==> src/rtl/cgra_im_loader_pkg.sv <==
// Shared definitions for the CGRA instruction-memory loader: FSM encoding,
// address-field geometry, control-register select and status/control bit positions.
package cgra_im_loader_pkg;

  typedef enum logic [1:0] {
    ST_IDLE  = 2'd0,
    ST_WRITE = 2'd1,
    ST_READ  = 2'd2
  } loaderState_t;

  localparam int SEL_W = 8;
  localparam logic [SEL_W-1:0] CTRL_SEL = 8'hFF;

  // SEL sits just above the word field, which is IM address width plus one bit.
  function automatic int selLsb(input int imAddrW);
    return imAddrW + 3;
  endfunction

  localparam int SEL_LSB = selLsb(8);

  localparam int STAT_DONE   = 0;
  localparam int STAT_HALTED = 1;
  localparam int STAT_ERR    = 2;

  localparam int CTRL_DONE   = 0;
  localparam int CTRL_RESET  = 1;
  localparam int CTRL_CLRERR = 2;

endpackage

==> src/rtl/cgra_loader_decode.sv <==
// Combinational decode of the latched memory select and word address into a
// one-hot IM strobe plus target-class and validity flags.
module cgra_loader_decode
  import cgra_im_loader_pkg::*;
#(
  parameter int IM_MEM_ADDR_WIDTH = 8,
  parameter int NUM_ID            = 10,
  parameter int NUM_IMM           = 4
) (
  input  logic [SEL_W-1:0]             sel,
  input  logic [IM_MEM_ADDR_WIDTH:0]   word,
  output logic [NUM_ID+NUM_IMM-1:0]    strobe,
  output logic                         isId,
  output logic                         isImm,
  output logic                         isCtrl,
  output logic                         wordOk,
  output logic                         immHigh
);

  always_comb begin
    isId    = int'(sel) < NUM_ID;
    isImm   = (int'(sel) >= NUM_ID) && (int'(sel) < NUM_ID + NUM_IMM);
    isCtrl  = (sel == CTRL_SEL);
    // ID memories only span half the word field; the top half is out of range.
    wordOk  = isCtrl || isImm || (isId && !word[IM_MEM_ADDR_WIDTH]);
    immHigh = word[0];
    strobe  = '0;
    for (int i = 0; i < NUM_ID + NUM_IMM; i++) begin
      strobe[i] = (int'(sel) == i) && (isImm || (isId && !word[IM_MEM_ADDR_WIDTH]));
    end
  end

endmodule

==> src/rtl/cgra_im_loader.sv <==
// DTL slave that loads CGRA ID/IMM instruction memories, sequences core reset and
// config-done, and returns a status word on reads. Optional sticky error flag
// enabled by defining CGRA_LOADER_ERR_STATUS_EN.
module cgra_im_loader
  import cgra_im_loader_pkg::*;
#(
  parameter int INTERFACE_WIDTH       = 32,
  parameter int INTERFACE_ADDR_WIDTH  = 32,
  parameter int INTERFACE_BLOCK_WIDTH = 5,
  parameter int I_WIDTH               = 12,
  parameter int I_IMM_WIDTH           = 33,
  parameter int IM_MEM_ADDR_WIDTH     = 8,
  parameter int NUM_ID                = 10,
  parameter int NUM_IMM               = 4
) (
  input  logic                               iClk,
  input  logic                               iReset,
  input  logic                               iDTL_Loader_CommandValid,
  input  logic                               iDTL_Loader_CommandReadWrite,
  input  logic [INTERFACE_ADDR_WIDTH-1:0]    iDTL_Loader_Address,
  input  logic [INTERFACE_BLOCK_WIDTH-1:0]   iDTL_Loader_BlockSize,
  input  logic                               iDTL_Loader_WriteValid,
  input  logic                               iDTL_Loader_WriteLast,
  input  logic [INTERFACE_WIDTH/8-1:0]       iDTL_Loader_WriteEnable,
  input  logic [INTERFACE_WIDTH-1:0]         iDTL_Loader_WriteData,
  input  logic                               iDTL_Loader_ReadAccept,
  output logic                               oDTL_Loader_CommandAccept,
  output logic                               oDTL_Loader_WriteAccept,
  output logic                               oDTL_Loader_ReadValid,
  output logic                               oDTL_Loader_ReadLast,
  output logic [INTERFACE_WIDTH-1:0]         oDTL_Loader_ReadData,
  input  logic                               iHalted,
  output logic [NUM_ID+NUM_IMM-1:0]          oIM_WriteEnable,
  output logic [IM_MEM_ADDR_WIDTH-1:0]       oIM_WriteAddress,
  output logic [I_WIDTH-1:0]                 oIM_WriteData,
  output logic [I_IMM_WIDTH-1:0]             oIM_WriteData_IMM,
  output logic                               oCoreReset,
  output logic                               oConfigDone
);

  localparam int NUM_MEM = NUM_ID + NUM_IMM;
  localparam int SEL_LO  = selLsb(IM_MEM_ADDR_WIDTH);

  loaderState_t                       state;
  logic                               cmdAccept, wrAccept;
  logic                               readValid, readLast;
  logic [INTERFACE_WIDTH-1:0]         readData;
  logic [SEL_W-1:0]                   selQ;
  logic [IM_MEM_ADDR_WIDTH:0]         wordQ;
  logic [INTERFACE_BLOCK_WIDTH-1:0]   beatCnt, blockSizeQ;
  logic [INTERFACE_WIDTH-1:0]         immLowQ;
  logic                               immLowValid;
  logic [NUM_MEM-1:0]                 imWe;
  logic [IM_MEM_ADDR_WIDTH-1:0]       imAddr;
  logic [I_WIDTH-1:0]                 imData;
  logic [I_IMM_WIDTH-1:0]             imDataImm;
  logic                               configDone, coreReset;
  logic                               errBit;

  logic [NUM_MEM-1:0]                 decStrobe;
  logic                               isId, isImm, isCtrl, wordOk, immHigh;
  logic                               beatVld_p0, dataBeat_p0;
  logic                               unusedAddrBits;

  assign unusedAddrBits = ^{iDTL_Loader_Address[1:0],
                            iDTL_Loader_Address[INTERFACE_ADDR_WIDTH-1:SEL_LO+SEL_W]};

  function automatic logic [INTERFACE_WIDTH-1:0] statusWord(input logic done,
                                                            input logic halted,
                                                            input logic err);
    logic [INTERFACE_WIDTH-1:0] s;
    s = '0;
    s[STAT_DONE]   = done;
    s[STAT_HALTED] = halted;
    s[STAT_ERR]    = err;
    return s;
  endfunction

  cgra_loader_decode #(
    .IM_MEM_ADDR_WIDTH(IM_MEM_ADDR_WIDTH),
    .NUM_ID           (NUM_ID),
    .NUM_IMM          (NUM_IMM)
  ) uDecode (
    .sel    (selQ),
    .word   (wordQ),
    .strobe (decStrobe),
    .isId   (isId),
    .isImm  (isImm),
    .isCtrl (isCtrl),
    .wordOk (wordOk),
    .immHigh(immHigh)
  );

  // ---- p0: beat acceptance at the DTL boundary ----
  assign beatVld_p0  = iDTL_Loader_WriteValid && wrAccept;
  assign dataBeat_p0 = beatVld_p0 && (|iDTL_Loader_WriteEnable);

  // ---- p1: registered FSM, IM strobes and read channel ----
  always_ff @(posedge iClk) begin
    if (iReset) begin
      state       <= ST_IDLE;
      cmdAccept   <= 1'b0;
      wrAccept    <= 1'b0;
      readValid   <= 1'b0;
      readLast    <= 1'b0;
      readData    <= '0;
      selQ        <= '0;
      wordQ       <= '0;
      beatCnt     <= '0;
      blockSizeQ  <= '0;
      immLowValid <= 1'b0;
      imWe        <= '0;
      imAddr      <= '0;
      imData      <= '0;
      imDataImm   <= '0;
      configDone  <= 1'b0;
      coreReset   <= 1'b1;
    end else begin
      imWe <= '0;
      case (state)
        ST_IDLE: begin
          if (cmdAccept && iDTL_Loader_CommandValid) begin
            cmdAccept   <= 1'b0;
            selQ        <= iDTL_Loader_Address[SEL_LO +: SEL_W];
            wordQ       <= iDTL_Loader_Address[2 +: IM_MEM_ADDR_WIDTH+1];
            blockSizeQ  <= iDTL_Loader_BlockSize;
            beatCnt     <= '0;
            immLowValid <= 1'b0;
            if (iDTL_Loader_CommandReadWrite) begin
              state    <= ST_WRITE;
              wrAccept <= 1'b1;
            end else begin
              state     <= ST_READ;
              readValid <= 1'b1;
              readLast  <= (iDTL_Loader_BlockSize == '0);
              readData  <= statusWord(configDone, iHalted, errBit);
            end
          end else begin
            cmdAccept <= 1'b1;
          end
        end
        ST_WRITE: begin
          if (beatVld_p0) begin
            if (dataBeat_p0) begin
              if (isCtrl) begin
                if (iDTL_Loader_WriteData[CTRL_RESET]) begin
                  coreReset  <= 1'b1;
                  configDone <= 1'b0;
                end else if (iDTL_Loader_WriteData[CTRL_DONE]) begin
                  coreReset  <= 1'b0;
                  configDone <= 1'b1;
                end
              end else if (isId && wordOk) begin
                imWe   <= decStrobe;
                imAddr <= wordQ[IM_MEM_ADDR_WIDTH-1:0];
                imData <= iDTL_Loader_WriteData[I_WIDTH-1:0];
              end else if (isImm) begin
                // IMM words arrive as low half on the even beat, top bit on the odd beat.
                if (!immHigh) begin
                  immLowQ     <= iDTL_Loader_WriteData;
                  immLowValid <= 1'b1;
                end else if (immLowValid) begin
                  imWe        <= decStrobe;
                  imAddr      <= wordQ[IM_MEM_ADDR_WIDTH:1];
                  imDataImm   <= {iDTL_Loader_WriteData[0], immLowQ};
                  immLowValid <= 1'b0;
                end
              end
            end
            wordQ   <= wordQ + 1'b1;
            beatCnt <= beatCnt + 1'b1;
            if ((beatCnt == blockSizeQ) || iDTL_Loader_WriteLast) begin
              state     <= ST_IDLE;
              wrAccept  <= 1'b0;
              cmdAccept <= 1'b1;
            end
          end
        end
        ST_READ: begin
          if (readValid && iDTL_Loader_ReadAccept) begin
            if (beatCnt == blockSizeQ) begin
              state     <= ST_IDLE;
              readValid <= 1'b0;
              readLast  <= 1'b0;
              cmdAccept <= 1'b1;
            end else begin
              beatCnt  <= beatCnt + 1'b1;
              readLast <= ((beatCnt + 1'b1) == blockSizeQ);
              readData <= statusWord(configDone, iHalted, errBit);
            end
          end
        end
        default: begin
          state     <= ST_IDLE;
          cmdAccept <= 1'b0;
          wrAccept  <= 1'b0;
          readValid <= 1'b0;
          readLast  <= 1'b0;
        end
      endcase
    end
  end

`ifdef CGRA_LOADER_ERR_STATUS_EN
  logic errQ;
  logic beatErr;

  assign beatErr = (!isCtrl && !isImm && !isId) ||
                   (isId && !wordOk) ||
                   (isImm && immHigh && !immLowValid);

  always_ff @(posedge iClk) begin
    if (iReset) begin
      errQ <= 1'b0;
    end else if (dataBeat_p0) begin
      if (isCtrl && iDTL_Loader_WriteData[CTRL_CLRERR]) begin
        errQ <= 1'b0;
      end else if (beatErr) begin
        errQ <= 1'b1;
      end
    end
  end

  assign errBit = errQ;
`else
  assign errBit = 1'b0;
`endif

  assign oDTL_Loader_CommandAccept = cmdAccept;
  assign oDTL_Loader_WriteAccept   = wrAccept;
  assign oDTL_Loader_ReadValid     = readValid;
  assign oDTL_Loader_ReadLast      = readLast;
  assign oDTL_Loader_ReadData      = readData;
  assign oIM_WriteEnable           = imWe;
  assign oIM_WriteAddress          = imAddr;
  assign oIM_WriteData             = imData;
  assign oIM_WriteData_IMM         = imDataImm;
  assign oCoreReset                = coreReset;
  assign oConfigDone               = configDone;

endmodule
==> config.mk <==
export PLATFORM = ihp-sg13g2
export DESIGN_NAME = cgra_im_loader
export DESIGN_NICKNAME = d
export VERILOG_FILES = /design/src/rtl/cgra_im_loader_pkg.sv /design/src/rtl/cgra_loader_decode.sv /design/src/rtl/cgra_im_loader.sv
export SDC_FILE = /design/constraint.sdc
export NUM_CORES = 1
export LEC_CHECK = 0
export BUFFER_PORTS_ARGS = -buffer_cell sg13g2_buf_1
export CORE_MARGIN = 35
export CORE_UTILIZATION = 40
export CTS_CLUSTER_DIAMETER = 200
export DETAILED_ROUTE_END_ITERATION = 12
export HOLD_SLACK_MARGIN = 0.06
export PLACE_DENSITY = 0.75
export SLEW_MARGIN = 20
export SYNTH_ARGS = -nofsm -noshare
export SYNTH_HDL_FRONTEND = slang
export SYNTH_SLANG_ARGS = --single-unit
==> constraint.sdc <==
create_clock -name iClk -period 3.8 [get_ports iClk]
set_clock_uncertainty 0.15 [all_clocks]
set_input_delay 0.57 -clock iClk [delete_from_list [all_inputs] [get_ports iClk]]
set_output_delay 0.57 -clock iClk [all_outputs]
set_load 0.01 [all_outputs]
==> results of run 1 <==
-- cell families (layout without fill, tap and decap cells) --
family / Yosys count / in the layout / share of synthesized area
xor gates and xnor gates: 11 / 11 / 0.01337
other: 2 / 167 / 0.001215
DFF: 137 / 137 / 0.5618
buffers and inverters: 94 / 255 / 0.06470
AOI/OAI and AO/OA: 136 / 136 / 0.1113
muxes: 41 / 41 / 0.06258
and+or+nand+nor: 262 / 262 / 0.1850
-- state kept, by name (all words and copies together), names as in the netlist --
name / flops
oDTL_Loader_ReadValid: 1
oDTL_Loader_ReadLast: 1
blockSizeQ: 5
oCoreReset: 1
oDTL_Loader_WriteAccept: 1
oIM_WriteAddress: 8
wordQ: 9
immLowValid: 1
selQ: 8
oIM_WriteData: 12
oIM_WriteEnable: 14
beatCnt: 5
immLowQ: 32
oDTL_Loader_ReadData: 2
oConfigDone: 1
oIM_WriteData_IMM: 33
oDTL_Loader_CommandAccept: 1
state: 2
-- worst paths after layout --
kind              cells after the start  slack, ns                    to
setup / recovery                      7       1.67           immLowQ[14]
setup reg to reg                      7       1.67           immLowQ[14]
hold / removal                        2       0.14  oIM_WriteData_IMM[8]
hold reg to reg                       2       0.14  oIM_WriteData_IMM[8]
-- worst min-delay path, cell delays in order, from the launching register on --
cell	delay (ns)
dfrbpq_1	0.17
nand2_1	0.04
a21oi_1	0.05
-- metal layers --
metal   up-vias  global-route usage  wire, µm
Metal5        -                   0         0
Metal4        0            0.002861       696
Metal3       88             0.09652     12040
Metal2     2325              0.1577     15440
Metal1     2867                   -         -
-- Yosys cell counts, drive strengths merged --
cell and instances:
a221oi 7, dfrbpq 137, or4 3, a21o 11, xor2 7, o21ai 22
nand3b 4, or3 1, inv 15, nor2b 10, tielo 1, nor3 7
nand2b 10, a21oi 86, and4 3, xnor2 4, and3 3, and2 15
nand3 17, tiehi 1, mux2 41, nand4 9, a22oi 10, or2 4
nand2 139, nor4 6, buf 79, nor2 31
-- cell type report --
cell class | count | area (µm²)
Clock inverter | 9 | 48.99
Timing Repair Buffer | 182 | 1321
Inverter | 15 | 81.65
Multi-Input combinational cell | 450 | 4447
Tie cell | 167 | 1212
Fill cell | 1595 | 13330
Sequential cell | 137 | 6711
Clock buffer | 49 | 1504
-- through the flow --
stage	cell area, µm²	cells	hold slack (ns)	setup slack, ns	util
after floorplan	13140	848	0.1229	2.069	-
after global placement	13770	951	0.1261	1.343	0.4806
after detailed placement	13770	951	0.1322	1.283	0.4806
after CTS	15330	1009	0.1328	1.609	0.5348
after global routing	15330	1009	0.1169	1.498	0.5348
final	15330	1009	0.1365	1.675	0.5348
-- report_power, final --
part	switching, µW	internal, µW
Combinational	109	58.3
Sequential	14.4	1980
Clock	531	1250
==> impl_metrics.json, run 1 <==
{
  "status": "finished with violations",
  "violations": "max-fanout violations",
  "portBuffers": 140,
  "max_stage_delay_ns": 0.27,
  "mostFrequentLayoutCell": "buf_1",
  "antenna_cells": 0,
  "synthToLayoutAreaGrowth_pct": 28.30,
  "clkTransAtPathRegs_ns": 0.03,
  "dieArea_um2": 58960,
  "required_ns": 3.90,
  "power_leakage_uw": 0.9123,
  "crit_chain": "nand2b_1 > nor3_2 > nand3_1 > nor3_2 > buf_1 > buf_1 > mux2_1",
  "p_per_area_nw_per_um2": 257.5,
  "routed_via_density": 5.233,
  "netlist_area_um2": 11950,
  "grt_pass1_vias": 5514,
  "rows": 44,
  "hold_start": "immLowQ[8]",
  "drc": 0,
  "cts_resized": 0,
  "htree_levels": 5,
  "rr_startpoint": "state[1]",
  "grt_pass1_wl_um": 41150,
  "grt_usage": 0.06263,
  "slew_headroom": 0.8175,
  "synth_warnings": 1,
  "synth.area.top_cells": "dfrbpq_1 56%, nand2_1 8.4%, a21oi_1 6.5%",
  "dr.first_iter.drc_count": 260,
  "setup_viol": 0,
  "post-route-min-period_ns": 2.125,
  "fin_crit_sh": 0.5593,
  "clk_path_buf_depth": 3,
  "drt_pre_antenna_iters": 4,
  "synth_area_leader_cell": "dfrbpq_1",
  "worstSetupPathType": "reg2reg",
  "worst_slew_pin_slew_ns": 0.4577,
  "cts_setup_buffers": 0,
  "critPathCaptureType": "flop",
  "die_w_um": 242.8,
  "dp_hpwl_um": 22700,
  "ant_nets": 0,
  "yosysSeqAreaShare": 0.5618,
  "drv_fanout": 1,
  "finalSetupTns_ns": 0,
  "nWellTaps": 0,
  "slew_viol_final": 0,
  "root_buffer": "buf_8",
  "cap_violations": 0,
  "path_buf_inv": 2,
  "slowest_stage": "nor3_2",
  "cts.sinks": 137,
  "peakVddDrop_v": 0.01895,
  "clkLatencyLatePin_ns": 0.36,
  "antenna_found_initial": 0,
  "initial_core_util": 0.4168,
  "gr-total-overflow": 0,
  "holdBufCountCts": 0,
  "routed_wl_um": 28180,
  "crit_fanout": 8,
  "fmax_ghz": 0.4705,
  "syn_area_per_cell_um2": 17.49,
  "die_height_um": 242.8,
  "drive_gt1_frac": 0.05748,
  "hold_violations": 0,
  "grt_max_degree": 17,
  "ys_types": 36,
  "cts_tree": "done",
  "rsz0062_at_grt": "no",
  "min_path_type": "reg2reg",
  "nets": 1083,
  "vias": 5280,
  "pin_count": 186,
  "crit_start": "state[1]",
  "cts_made_buffers": 49,
  "cp-start-kind": "flop",
  "gp_congestion": 0.5528,
  "syn_inst": 683,
  "crit_family": "simple AND/OR/NAND/NOR gates",
  "critPathArrivalTime_ns": 2.23,
  "core_area_um2": 28660,
  "synth-seq-cells": 137,
  "avgRoutedWirePerCell_um": 27.93,
  "power.total_uw": 3947,
  "synth_top_cell_area_share": 0.5618,
  "final_cell_mix": "182 x buf_1, 139 x nand2_1, 137 x dfrbpq_1, 137 x tiehi, 86 x a21oi_1"
}
Power figures use the tool's default switching activity.
==> inputs of run 2 (changes only) <==
Settings changed: PLACE_DENSITY 0.75 to 0.77.
Clock period 3.8 ns to 1.8 ns, I/O delays scaled along.
==> run 2 against run 1 <==
  * The run still ends with max-fanout violations unresolved
  * Routed wire length rose by 4.7%
  * Hold slack got worse by 0.055 ns
  * Global-route usage grew 0.31 points
  * Clock power is 110% higher
  * Cell count grew 6.8%
  * Via count up 6.1%
  * Sequential power up 110%
  * Flip-flop and latch count stayed put
  * Power up 110%
==> impl_metrics.json, run 2 (synthesis gave the netlist of run 1 again) <==
{
  "status": "finished with violations",
  "violations": "max-fanout violations",
  "final_cell_mix": "181 x buf_1, 139 x nand2_1, 137 x dfrbpq_1, 137 x tiehi, 86 x a21oi_1",
  "nWellTaps": 0,
  "fin_crit_sh": 0.9021,
  "drv_fanout": 1,
  "setup_ws_ns": 0.1762,
  "crit_fanout": 7,
  "core_area_um2": 28660,
  "gr-total-overflow": 0,
  "cts_resized": 0,
  "cap_violations": 0,
  "dr.first_iter.drc_count": 286,
  "drt_pre_antenna_iters": 4,
  "intPower_uw": 7015,
  "ant_nets": 0,
  "grt_use_metal2": 0.1647,
  "dp_hpwl_um": 22900,
  "setup_viol": 0,
  "gp_congestion": 0.5526,
  "grt_pass1_vias": 5885,
  "mostFrequentLayoutCell": "buf_1",
  "die_w_um": 242.8,
  "root_buffer": "buf_8",
  "p_switching_uw": 1395,
  "grt_pass1_wl_um": 43470,
  "fmax_ghz": 0.6158,
  "multi_input_area_um2": 4447,
  "metal3_usage": 0.1033,
  "portBuffers": 140,
  "busiest_layer": "Metal2",
  "avgRoutedWirePerCell_um": 27.36,
  "peakVddDrop_v": 0.01515,
  "place_ws_ns": 0.05621,
  "die_height_um": 242.8,
  "cts_tree": "done",
  "min_path_type": "in2reg",
  "synthToLayoutAreaGrowth_pct": 37.85,
  "switching_share": 0.1659,
  "clkTransAtPathRegs_ns": 0.03,
  "hold_violations": 0,
  "drc": 0,
  "pin_count": 186,
  "vias": 5601,
  "p_per_area_nw_per_um2": 510.8,
  "grtUsagemetal4": 0.001247,
  "largest_reg_flops": 33,
  "fillers": 1489,
  "nets": 1152,
  "clk_path_buf_depth": 3,
  "routed_via_density": 5.196,
  "drive_gt1_frac": 0.06772,
  "clockPowerShare": 0.447,
  "htree_levels": 5,
  "clkLatencyLatePin_ns": 0.36,
  "worst_slew_pin_slew_ns": 0.4027,
  "antenna_cells": 0,
  "p_comb_frac": 0.052,
  "worstSetupPathType": "reg2reg",
  "routed_wl_um": 29500,
  "post-route-min-period_ns": 1.624,
  "power_leakage_uw": 0.8732,
  "critPathArrivalTime_ns": 1.70,
  "slew_headroom": 0.8394,
  "cts.sinks": 137,
  "slew_viol_final": 0,
  "rsz0062_at_grt": "no",
  "finalSetupTns_ns": 0,
  "critPathCaptureType": "flop",
  "cp-start-kind": "flop",
  "dieArea_um2": 58960,
  "cts_made_buffers": 49,
  "grt_usage": 0.06574,
  "grt_max_degree": 17,
  "initial_core_util": 0.4168,
  "sequentialPowerShare": 0.501,
  "area.sequential_um2": 6711,
  "rows": 44,
  "antenna_found_initial": 0,
  "required_ns": 1.88
}
[run 2: through the flow]
step,instance area (µm²),power (µW),utilization,std cells,hold WS (ns)
detailed placement,14020,4589,0.4890,965,0.1335
CTS,16470,8429,0.5746,1078,0.06422
global placement,14020,4581,0.4890,965,0.1251
finish,16470,8412,0.5746,1078,0.08173
global route,16470,8656,0.5746,1078,0.07963
floorplan,13140,4497,-,848,0.1229
[run 2: worst paths after layout]
| kind | slack, ns | cells past startpoint | start | end |
|---|---|---|---|---|
| max | 0.18 | 6 | selQ[7] | oIM_WriteData_IMM[18] |
| min | 0.08 | 4 | iDTL_Loader_Address[9] | wordQ[7] |
| max reg2reg | 0.18 | 6 | selQ[7] | oIM_WriteData_IMM[18] |
| min reg2reg | 0.14 | 2 | immLowQ[31] | oIM_WriteData_IMM[31] |
[run 2: power by group through the flow]
stage / Clock [µW] / Sequential, µW / Combinational (µW)
final: 3760 / 4210 / 439
after global routing: 3950 / 4210 / 491
after CTS: 3800 / 4210 / 425
after detailed placement: 0 / 4240 / 347
after global placement: 0 / 4240 / 340
after floorplan: 0 / 4230 / 266
[run 2: cell type report]
cell class              instances  share of cell area
flip-flops and latches        137              0.4076
tie cells                     167             0.07360
inverters                      15            0.004958
multi-input cells             450              0.2701
clock inverters                 9            0.002975
repair buffers                251              0.1495
clock buffers                  49             0.09134
[run 2: routing by layer]
layer	wire, µm	share of wire
Metal2	16010	0.54
Metal3	12810	0.43
Metal4	677	0.023
Metal5	0	0
[run 2: repair_timing]
item                                   4_1_cts  5_1_grt
endpoints found under the hold margin       71        0
hold buffers                                55        0
setup buffers                                0        0
[run 2: worst max-delay path: stages, from the launching register on]
cell      delay, ns
dfrbpq_1       0.21
nor4_2         0.19
and3_1         0.22
and4_1         0.31
buf_1          0.20
nand2_1        0.11
a21oi_1        0.10
